==> src/rtl/pattern_serializer.sv <==
// MSB-first parallel-to-serial source with a valid/ready load port, a cyclic repeat mode,
// an optional idle gap between words and a saturating count of completed words.
module pattern_serializer #(
  parameter int WIDTH = 10,
  parameter int GAP   = 0
) (
  input  logic             clock,
  input  logic             reset_n,
  input  logic             load_valid,
  output logic             load_ready,
  input  logic [WIDTH-1:0] load_data,
  input  logic             load_repeat,
  input  logic             stop,
  output logic             bit_out,
  output logic             bit_valid,
  output logic             busy,
  output logic             word_done,
  output logic [15:0]      words_sent
);

  localparam int CW = (WIDTH > 1) ? $clog2(WIDTH) : 1;

  typedef enum logic [1:0] {
    S_IDLE  = 2'd0,
    S_SHIFT = 2'd1,
    S_GAP   = 2'd2
  } state_t;

  state_t           state_q, state_d;
  logic [WIDTH-1:0] shift_q, shift_d;
  logic [WIDTH-1:0] copy_q, copy_d;
  logic             rep_q, rep_d;
  logic [CW-1:0]    cnt_q, cnt_d;
  logic [3:0]       gap_q, gap_d;
  logic [15:0]      words_q, words_d;
  logic             bit_out_q, bit_valid_q, word_done_q, busy_q;
  logic             last_s;

  // Next-state and datapath decision for the current cycle
  always_comb begin
    state_d = state_q;
    shift_d = shift_q;
    copy_d  = copy_q;
    cnt_d   = cnt_q;
    gap_d   = gap_q;
    words_d = words_q;
    rep_d   = rep_q & ~stop;
    last_s  = (cnt_q == CW'(WIDTH - 1));
    case (state_q)
      S_IDLE: begin
        if (load_valid) begin
          shift_d = load_data;
          copy_d  = load_data;
          rep_d   = load_repeat & ~stop;
          cnt_d   = '0;
          state_d = S_SHIFT;
        end else begin
          state_d = S_IDLE;
        end
      end
      S_SHIFT: begin
        if (!last_s) begin
          shift_d = shift_q << 1;
          cnt_d   = cnt_q + CW'(1);
        end else begin
          words_d = (words_q == 16'hFFFF) ? words_q : words_q + 16'd1;
          if (GAP > 0) begin
            state_d = S_GAP;
            gap_d   = 4'(GAP - 1);
            shift_d = '0;
          end else if (rep_d) begin
            shift_d = copy_q;
            cnt_d   = '0;
          end else begin
            state_d = S_IDLE;
            shift_d = '0;
          end
        end
      end
      S_GAP: begin
        if (gap_q != 4'd0) begin
          gap_d = gap_q - 4'd1;
        end else if (rep_d) begin
          state_d = S_SHIFT;
          shift_d = copy_q;
          cnt_d   = '0;
        end else begin
          state_d = S_IDLE;
        end
      end
      default: begin
        state_d = S_IDLE;
        shift_d = '0;
      end
    endcase
  end

  // State registers; outputs are registered from the next-state values
  always_ff @(posedge clock or negedge reset_n) begin
    if (!reset_n) begin
      state_q     <= S_IDLE;
      shift_q     <= '0;
      copy_q      <= '0;
      rep_q       <= 1'b0;
      cnt_q       <= '0;
      gap_q       <= 4'd0;
      words_q     <= 16'd0;
      bit_out_q   <= 1'b0;
      bit_valid_q <= 1'b0;
      word_done_q <= 1'b0;
      busy_q      <= 1'b0;
    end else begin
      state_q     <= state_d;
      shift_q     <= shift_d;
      copy_q      <= copy_d;
      rep_q       <= rep_d;
      cnt_q       <= cnt_d;
      gap_q       <= gap_d;
      words_q     <= words_d;
      bit_valid_q <= (state_d == S_SHIFT);
      bit_out_q   <= (state_d == S_SHIFT) & shift_d[WIDTH-1];
      word_done_q <= (state_d == S_SHIFT) && (cnt_d == CW'(WIDTH - 1));
      busy_q      <= (state_d != S_IDLE);
    end
  end

  // Ready is gated by reset so it is low for as long as reset is held
  assign load_ready = reset_n & (state_q == S_IDLE);
  assign bit_out    = bit_out_q;
  assign bit_valid  = bit_valid_q;
  assign word_done  = word_done_q;
  assign busy       = busy_q;
  assign words_sent = words_q;

endmodule

==> config.mk <==
export PLATFORM = asap7
export DESIGN_NAME = pattern_serializer
export DESIGN_NICKNAME = d
export VERILOG_FILES = /design/src/rtl/pattern_serializer.sv
export SDC_FILE = /design/constraint.sdc
export NUM_CORES = 1
export LEC_CHECK = 0
export BUFFER_PORTS_ARGS = -buffer_cell BUFx2_ASAP7_75t_R
export CORE_ASPECT_RATIO = 0.6
export CORE_MARGIN = 1
export CORE_UTILIZATION = 58
export CORNER = TC
export DETAILED_ROUTE_END_ITERATION = 10
export GPL_TIMING_DRIVEN = 0
export MAX_ROUTING_LAYER = M5
export PLACE_DENSITY = 0.9
export SLEW_MARGIN = 20
export SYNTH_ARGS = -nofsm -noshare
export SYNTH_HDL_FRONTEND = slang
export SYNTH_SLANG_ARGS = --single-unit
==> constraint.sdc <==
# times in ps, capacitances in fF
create_clock -name clock -period 310 [get_ports clock]
set_input_delay 46.5 -clock clock [delete_from_list [all_inputs] [get_ports clock]]
set_output_delay 46.5 -clock clock [all_outputs]
set_load 2 [all_outputs]
# After elaboration in Yosys (flattened, before gate mapping)
# Cells that the tools add are included.
dict set report totals {
  input_bits 15
  word_cells 57
  rom_bits 0
  output_inout_bits 21
  register_bits 51
  ram_bits 0
  latch_bits 0
  memories 0
}
dict set report classes {
  n_mul 0
  n_reduce_logical 8
  mux 19
  addsub 3
  eq_ne 9
  n_shift 0
  n_bitwise 6
  n_lt_le_gt_ge 0
  n_div 0
}
# operator count
set op_table {}
lappend op_table {{10-bit 2-to-1 mux} 5}
lappend op_table {{10-bit one-hot mux with 3 select lines} 1}
lappend op_table {{16-bit by 1-bit adder with 16-bit output, second input constant} 1}
lappend op_table {{16-bit == test, second input constant} 1}
lappend op_table {{4-bit 2-to-1 mux} 4}
lappend op_table {{4-bit one-hot mux with 3 select lines} 1}
lappend op_table {{4-bit == test, second input constant} 2}
lappend op_table {{2-bit 2-to-1 mux} 3}
lappend op_table {{2-bit != test, second input constant} 3}
lappend op_table {{2-bit one-hot mux with 3 select lines} 1}
lappend op_table {{3-bit AND reduction} 2}
lappend op_table {{4-bit by 1-bit adder with 4-bit output, second input constant} 1}
lappend op_table {{1-bit bitwise AND} 4}
lappend op_table {{2-bit by 1-bit == test with 1-bit output, second input constant} 2}
lappend op_table {{1-bit 2-to-1 mux} 4}
lappend op_table {{2-bit AND reduction} 2}
lappend op_table {{4-bit nonzero test} 1}
lappend op_table {{4-bit by 1-bit subtractor with 4-bit output, second input constant} 1}
lappend op_table {{2-bit == test, second input constant} 1}
lappend op_table {{2-bit logical NOT} 1}
lappend op_table {{1-bit NOT} 2}
lappend op_table {{2-bit nonzero test} 1}
lappend op_table {{1-bit logical AND} 1}

# Depth between registers and ports, before layout
# Gate-level depths: netlist of run 1.
dict set report logic_depth {
  ltp_word 7
  mapped_depth 8
  mapped_depth_nobuf 5
}

# Worst setup path after synthesis of run 1
# No wires, ideal clock.
dict set report synth_path {
  path_kind {reg2reg}
  start {register words_q[1] (netlist: words_sent[1])}
  end {register words_q[3] (netlist: words_sent[3])}
  slack_ps 23.0
  required_ps 283.3
  setup_ps 26.7
  synth_period_minus_slack_ps 287.0
  arrival_time_ps 260.2
  path_stages_with_launch 7
  n_path_buf 1
  path_cell_list {DFFASRHQNx1 -> OR5x2 -> OR2x6 -> OAI21x1 -> BUFx6f -> OR4x1 -> XNOR2x1}
}
dict set report synth_via {
  elab_chain_len 3
  word_cells_on_any_way 4
  cone_classes {add/sub: 1; eq/ne: 1; bitwise: 1; reduce/logical: 1}
}
# item line
set synth_rtl {}
lappend synth_rtl {{from (decl)} 35} ;# logic [15:0] words_q, words_d;
lappend synth_rtl {{from (signal assigned)} 119} ;# words_q <= words_d;
lappend synth_rtl {{parallel branches: the longest is 3 deep, another holds 16-bit by 1-bit adder with 16-bit output} -}
# Parallel ways; which one is timed is not known.
# A chain may end at the register's enable or synchronous reset.

# Worst setup path after layout of run 1
dict set report layout_path {
  start {register gap_q[0]}
  end {register shift_q[6]}
}
dict set report layout_via {
  elab_chain_len 3
}
# item line
set layout_rtl {}
lappend layout_rtl {{from (decl)} 34} ;# logic [3:0] gap_q, gap_d;
lappend layout_rtl {{from (signal assigned)} 118} ;# gap_q <= gap_d;
lappend layout_rtl {{4-bit nonzero test} 81} ;# if (gap_q != 4'd0) begin
lappend layout_rtl {{2-bit != test (no line)} -}
lappend layout_rtl {{3-bit AND reduction (no line)} -}
lappend layout_rtl {{to (signal assigned)} 114} ;# shift_q <= shift_d;
lappend layout_rtl {{to (decl)} 30} ;# logic [WIDTH-1:0] shift_q, shift_d;
# No other way between the ends.

==> results.cfg, run 1 <==
[routing]
wl_m3_um = 288
routed-wl-m4_um = 76
dr_total_vias = 2491
detail_route.vias_per_cell = 6.79
detailedRoute.firstPassIterationCount = 4
ant_nets = 0
wl_per_cell_um = 1.70
routed_m2_length_um = 240
detail_route.iter0.violations = 68
drc_errors = 0
finalWirelength_um = 623

[run_status]
outcome = complete, no violations

[grt]
grt_pass1_wl_um = 1050
globalRoute.totalOverflow = 0
grt_pass1_vias = 2232
gr-usage-all-layers_pct = 10.4
pin_count_of_the_biggest_net_entering_global_routing = 51

[layout]
nets = 337
final_core_util_pct = 72.6
layout-area-overhead-vs-synth_pct = 19.6
diodes = 0
drive_above_1_share_pct = 34.1

[die]
core-area_um2 = 60.6
start_util_pct = 60.7
design.die.area_um2 = 100
die_w_um = 12.3
die_h_um = 8.17
site_rows = 22
io_pins = 36

[sta]
worst_pin_slew_ps = 231
slew_viol_final = 0
final_min_period_over_clock_period_pct = 95.2
setup_total_neg_slack_ps = 0
timing.final.hold_violations = 0
clock.fmax_mhz = 3390
final-setup-viol-count = 0
final_period_minus_worst_setup_slack_ps = 295
skew_ps = 5.73
final_critical_path_setup_slack_ps = 14.8
unrepaired_setup_endpoints_after_global_routing = no
worst_slew_margin_rel_pct = 27.9

[placed_design]
buffer_ports.inserted = 35
gp_congestion = 0.581
detailedPlacementHpwl_um = 474
dpl_worst_slack_ps = 8.99

[synth]
part_of_the_yosys_area_used_for_sequential_elements_pct = 50.5
ys.flop_type = DFFASRHQNx1_ASAP7_75t_R
cell_type_with_the_highest_aggregate_area_in_the_netlist = DFFASRHQNx1_ASAP7_75t_R
synthArstFlopShare_pct = 100
synth_area_per_cell_um2 = 0.162
yosysTopAreaCellShare_pct = 50.5
yosys.cell_count.top_type = DFFASRHQNx1_ASAP7_75t_R
netlist_top_cells_area = DFFASRHQNx1_ASAP7_75t_R 50%, OAI21x1_ASAP7_75t_R 5.4%, XNOR2x1_ASAP7_75t_R 4.3%
synth.ff_latch_count = 49
synthesis.instances = 227
synth_area_um2 = 36.8
ys_types = 33
netlist_top_cells_count = 49 x DFFASRHQNx1_ASAP7_75t_R, 25 x INVx1_ASAP7_75t_R, 17 x OAI21x1_ASAP7_75t_R, 15 x NAND2x1_ASAP7_75t_R, 14 x OA21x2_ASAP7_75t_R
synth_warnings = 1

[worst_hold_path]
hold_class = input pin to flip-flop

[power]
finalPower_mw = 0.667
power-per-cell-area_nw_per_um2 = 15200
p_leak_nw = 31.4
share_comb_of_total_power_pct = 43.4
internal_power_mw = 0.422
max-vdd-ir-drop_mv = 9.30
switching_power_mw = 0.245
sw_frac_of_total_pct = 36.7
seqPwrFrac_pct = 41.1
pwr-share-clk_pct = 15.5

[worst_setup_path]
crit_path_start_kind = flip-flop
required_ps = 346
setup.worst_path.class = flip-flop to flip-flop
worst_ep_arrival_time_ps = 331
timing.critical_path.fanout_max = 10
worst_setup_path_end_kind = flip-flop

[clock_network]
clock_pin_slew_on_the_worst_setup_and_hold_paths_ps = 43
numCtsBuffers = 5
clock_tree.htree_level_count = 2
clock_tree_from_tritoncts = done
cts-root-buf = BUFx2_ASAP7_75t_R
maximum_clock_path_buffer_count = 2
cts_resized = 0
clock_sinks = 49
worstSkewPairLatency_ps = 56

[flow_run]
cap_violations = 0
-- cells in the final DEF (no fill, tap or decap), types with 3 or more instances in the layout --
cell type                count
INVx1_ASAP7_75t_R           25
OR4x2_ASAP7_75t_R            5
DFFASRHQNx1_ASAP7_75t_R     49
AND4x1_ASAP7_75t_R           3
BUFx3_ASAP7_75t_R            4
OA211x2_ASAP7_75t_R         11
BUFx2_ASAP7_75t_R           43
NAND2x1_ASAP7_75t_R         15
AND3x1_ASAP7_75t_R           4
OR2x2_ASAP7_75t_R            3
XNOR2x2_ASAP7_75t_R          5
OAI21x1_ASAP7_75t_R         17
NOR2x1_ASAP7_75t_R          12
XNOR2x1_ASAP7_75t_R          9
AOI21x1_ASAP7_75t_R         12
AO21x1_ASAP7_75t_R           3
OR3x1_ASAP7_75t_R            8
OR4x1_ASAP7_75t_R            3
TIEHIx1_ASAP7_75t_R         49
OA21x2_ASAP7_75t_R          14
AND2x2_ASAP7_75t_R           6
BUFx6f_ASAP7_75t_R           5
-- cells by family after synthesis --
group,share of synthesized area (%)
simple gates,18.7
compound gates,18.3
flops,50.5
buf+inv,5.95
xor+xnor,6.46
other cells,0.119
-- sequential cells by signal, summed over array words and instances (netlist names) --
register    count
bit_valid       1
cnt_q           4
bit_out         1
word_done       1
state_q         1
busy            1
shift_q         9
words_sent     16
gap_q           4
copy_q         10
rep_q           1
-- metal layers --
metal	track usage (%)	share of wire, %
M2	20.3	39
M3	14.8	46
M4	2.40	12
M5	1.81	2.9
M6	-	0
M7	-	0
-- cell type report --
type | instances | area [um^2]
Tie cell | 49 | 2.14
Multi-Input combinational cell | 143 | 16.0
Tap cell | 44 | 1.28
Clock buffer | 8 | 0.846
Timing Repair Buffer | 40 | 2.97
Inverter | 27 | 1.21
Sequential cell | 49 | 18.6
Fill cell | 291 | 16.6
Buffer | 7 | 0.977
-- worst paths after layout --
path,cells past startpoint,slack (ps),endpoint,from
setup / recovery,5,15,shift_q[6]$_DFFE_PN0P_,gap_q[0]$_DFFE_PN0P_
hold / removal,3,7,copy_q[7]$_DFFE_PN0P_,load_data[7]
setup reg to reg,5,15,shift_q[6]$_DFFE_PN0P_,gap_q[0]$_DFFE_PN0P_
hold reg to reg,1,53,bit_out$_DFF_PN0_,copy_q[9]$_DFFE_PN0P_
max in group asynchronous,1,233,gap_q[3]$_DFFE_PN0P_,reset_n
min in group asynchronous,1,19,words_sent[8]$_DFFE_PN0P_,reset_n
-- power by group through the flow --
stage / combinational (mW) / sequential, mW / clock [mW]
floorplan: 0.234 / 0.277 / 0
global placement: 0.272 / 0.282 / 0
detailed placement: 0.277 / 0.283 / 0
CTS: 0.277 / 0.278 / 0.104
global route: 0.303 / 0.278 / 0.109
finish: 0.289 / 0.274 / 0.103
-- critical path, stage by stage, from the launching register on --
cell,delay (ps)
DFFASRHQNx1_ASAP7_75t_R,80
AND4x1_ASAP7_75t_R,46
AND4x1_ASAP7_75t_R,49
AOI21x1_ASAP7_75t_R,38
OA211x2_ASAP7_75t_R,48
AOI21x1_ASAP7_75t_R,13
-- stage by stage --
stage,area [um^2],hold WS (ps),cells
3_5_place_dp,42.7,55.9,354
3_3_place_gp,42.7,55.2,354
2_1_floorplan,38.9,25.3,275
4_1_cts,43.6,6.49,363
5_1_grt,44.0,4.42,367
6_report,44.0,6.83,367
-- timing repair --
action	CTS	global route
setup buffers	0	4
endpoints found under the setup margin	0	4
hold endpoints to repair	1	0
hold buffers	1	0
(Power assumes the default switching activity.)
==> run 2, diff against run 1 <==
==> constraint.sdc (replaced) <==
# times in ps, capacitances in fF
create_clock -name clock -period 280 [get_ports clock]
set_input_delay 42 -clock clock [delete_from_list [all_inputs] [get_ports clock]]
set_output_delay 42 -clock clock [all_outputs]
set_load 2 [all_outputs]
==> results.cfg, run 2 (synthesized netlist as in run 1, its figures left out) <==
[routing]
detailedRoute.firstPassIterationCount = 4
ant_nets = 0
finalWirelength_um = 719
routed_m2_length_um = 260
drc_errors = 0
dr_total_vias = 2671
wl_m3_um = 358
detail_route.vias_per_cell = 6.81
routed-wl-m4_um = 80
wl_per_cell_um = 1.83
detail_route.iter0.violations = 89

[clock_network]
clock_pin_slew_on_the_worst_setup_and_hold_paths_ps = 43
maximum_clock_path_buffer_count = 2
clock_tree.htree_level_count = 2
numCtsBuffers = 5
cts-root-buf = BUFx2_ASAP7_75t_R
clock_tree_from_tritoncts = done
clock_sinks = 49
worstSkewPairLatency_ps = 57

[flow_run]
cap_violations = 0

[grt]
gr-usage-all-layers_pct = 11.6
pin_count_of_the_biggest_net_entering_global_routing = 51
grt_pass1_vias = 2351
globalRoute.totalOverflow = 0
grt_pass1_wl_um = 1150

[placed_design]
detailedPlacementHpwl_um = 481
buffer_ports.inserted = 35
gp_congestion = 0.597
dp_cells = 354

[worst_setup_path]
regToRegStartpoint = words_sent[15]$_DFFE_PN0P_
regToRegEndpoint = words_sent[3]$_DFFE_PN0P_
timing.reg2reg.worst_path_depth = 6
reg2reg_setup_slack_ps = -3
critical_path.startpoint = words_sent[15]$_DFFE_PN0P_
crit_chain = OR4x1 -> OR4x2 -> OAI21x1 -> BUFx6f -> OR4x1 -> XNOR2x1
setup.worst_path.class = flip-flop to flip-flop
critical-path-max-stage-delay_ps = 78
timing.critical_path.fanout_max = 8
timing.critical_path.slowest_stage_cell = DFFASRHQNx1_ASAP7_75t_R
crit_path_start_kind = flip-flop
crit_path_end = words_sent[3]$_DFFE_PN0P_
worst_ep_arrival_time_ps = 321
worst_setup_path_end_kind = flip-flop
required_ps = 318
cp_common_cell = OR4x1_ASAP7_75t_R

[layout]
layout-area-overhead-vs-synth_pct = 26.2
drive_above_1_share_pct = 39.1
diodes = 0
largest_reg_flops = 16
final_cell_count_no_fill = 392
fill_cells = 288
nets = 362
most-common-layout-cells = 49 x DFFASRHQNx1_ASAP7_75t_R, 49 x TIEHIx1_ASAP7_75t_R, 42 x BUFx2_ASAP7_75t_R

[power]
pwr-share-clk_pct = 15.4
sw_frac_of_total_pct = 36.6
p_leak_nw = 35.7
share_comb_of_total_power_pct = 46.9
max-vdd-ir-drop_mv = 8.61
power-per-cell-area_nw_per_um2 = 17000
seqPwrFrac_pct = 37.7
internal_power_mw = 0.500
switching_power_mw = 0.289

[sta]
clock.fmax_mhz = 3540
final_critical_path_setup_slack_ps = -2.72
skew_ps = 6.65
final_min_period_over_clock_period_pct = 101
unrepaired_setup_endpoints_after_global_routing = yes
timing.final.hold_violations = 0
final_period_minus_worst_setup_slack_ps = 283
final-setup-viol-count = 2
worst_pin_slew_ps = 231
fin_worst_hold_slack_ps = 1.78
worst_slew_margin_rel_pct = 27.9
slew_viol_final = 0

[die]
site_rows = 22
design.die.area_um2 = 100
die_h_um = 8.17
die_w_um = 12.3
core-area_um2 = 60.6
start_util_pct = 60.7
io_pins = 36

[worst_hold_path]
hold_class = input pin to flip-flop
min_from = load_data[2]

[run_status]
violations = setup timing
outcome = complete, but fails checks
## run 2: cell count changes in the layout (fill, tap and decap cells not counted), sizes merged
cell	before	now
AO211	1	2
AOI21	12	13
BUF	55	78
## run 2: critical path, delay by kind of cell (launching register included)
kind            cells  cell delay (ps)
buf+inv             1               27
xor+xnor            1               23
flops               1               78
compound gates      1               24
simple gates        3              110
## run 2: worst min path at each step
stage                            end  slack (ps)  cells after the start
5_1_grt        copy_q[6]$_DFFE_PN0P_         0.8                      3
3_5_place_dp   copy_q[2]$_DFFE_PN0P_          56                      1
4_1_cts        copy_q[2]$_DFFE_PN0P_           2                      3
3_3_place_gp   copy_q[0]$_DFFE_PN0P_          55                      1
2_1_floorplan      bit_out$_DFF_PN0_          21                      0
6_report       copy_q[2]$_DFFE_PN0P_           2                      3
## run 2: area by class of cell
type                            count  area [um^2]  share of cell area (%)
Multi-Input combinational cell    145         16.4                    35.2
Buffer                              6        0.831                    1.79
Tie cell                           49         2.14                    4.62
Timing Repair Buffer               64         5.07                    10.9
Tap cell                           44         1.28                    2.76
Inverter                           27         1.22                    2.64
Sequential cell                    49         18.6                    40.0
Clock buffer                        8        0.919                    1.98
## run 2: metal layers
metal / up-vias / global-route usage, % / part of all wire (%)
M6: 0 / - / 0
M3: 216 / 17.2 / 50
M5: 0 / 2.02 / 2.6
M7: - / - / 0
M4: 34 / 2.00 / 11
M2: 1462 / 22.6 / 36
M1: 959 / - / -
## run 2: power groups by stage
stage / sequential, mW / clock [mW] / combinational, mW
CTS: 0.298 / 0.121 / 0.359
finish: 0.298 / 0.122 / 0.370
global placement: 0.313 / 0 / 0.301
global route: 0.301 / 0.127 / 0.388
floorplan: 0.306 / 0 / 0.259
detailed placement: 0.315 / 0 / 0.307
## run 2: per-stage QoR
stage          power (mW)  area, um^2  TNS, ps  utilization [%]  setup WS (ps)
3_3_place_gp        0.614        42.7     -163             70.5          -17.9
4_1_cts             0.777        45.8        0             75.5          0.261
6_report            0.789        46.4    -2.90             76.6          -2.72
3_5_place_dp        0.622        42.7     -253             70.5          -26.3
5_1_grt             0.816        46.4    -10.9             76.6          -5.86
2_1_floorplan       0.566        38.9    -24.5                -          -6.98
## run 2: timing repair
action	4_1_cts	5_1_grt
hold buffers	1	0
pin swaps	4	9
cloned	1	1
endpoints found under the hold margin	1	0
endpoints found under the setup margin	23	21
setup buffers	22	6
resized for setup	1	2
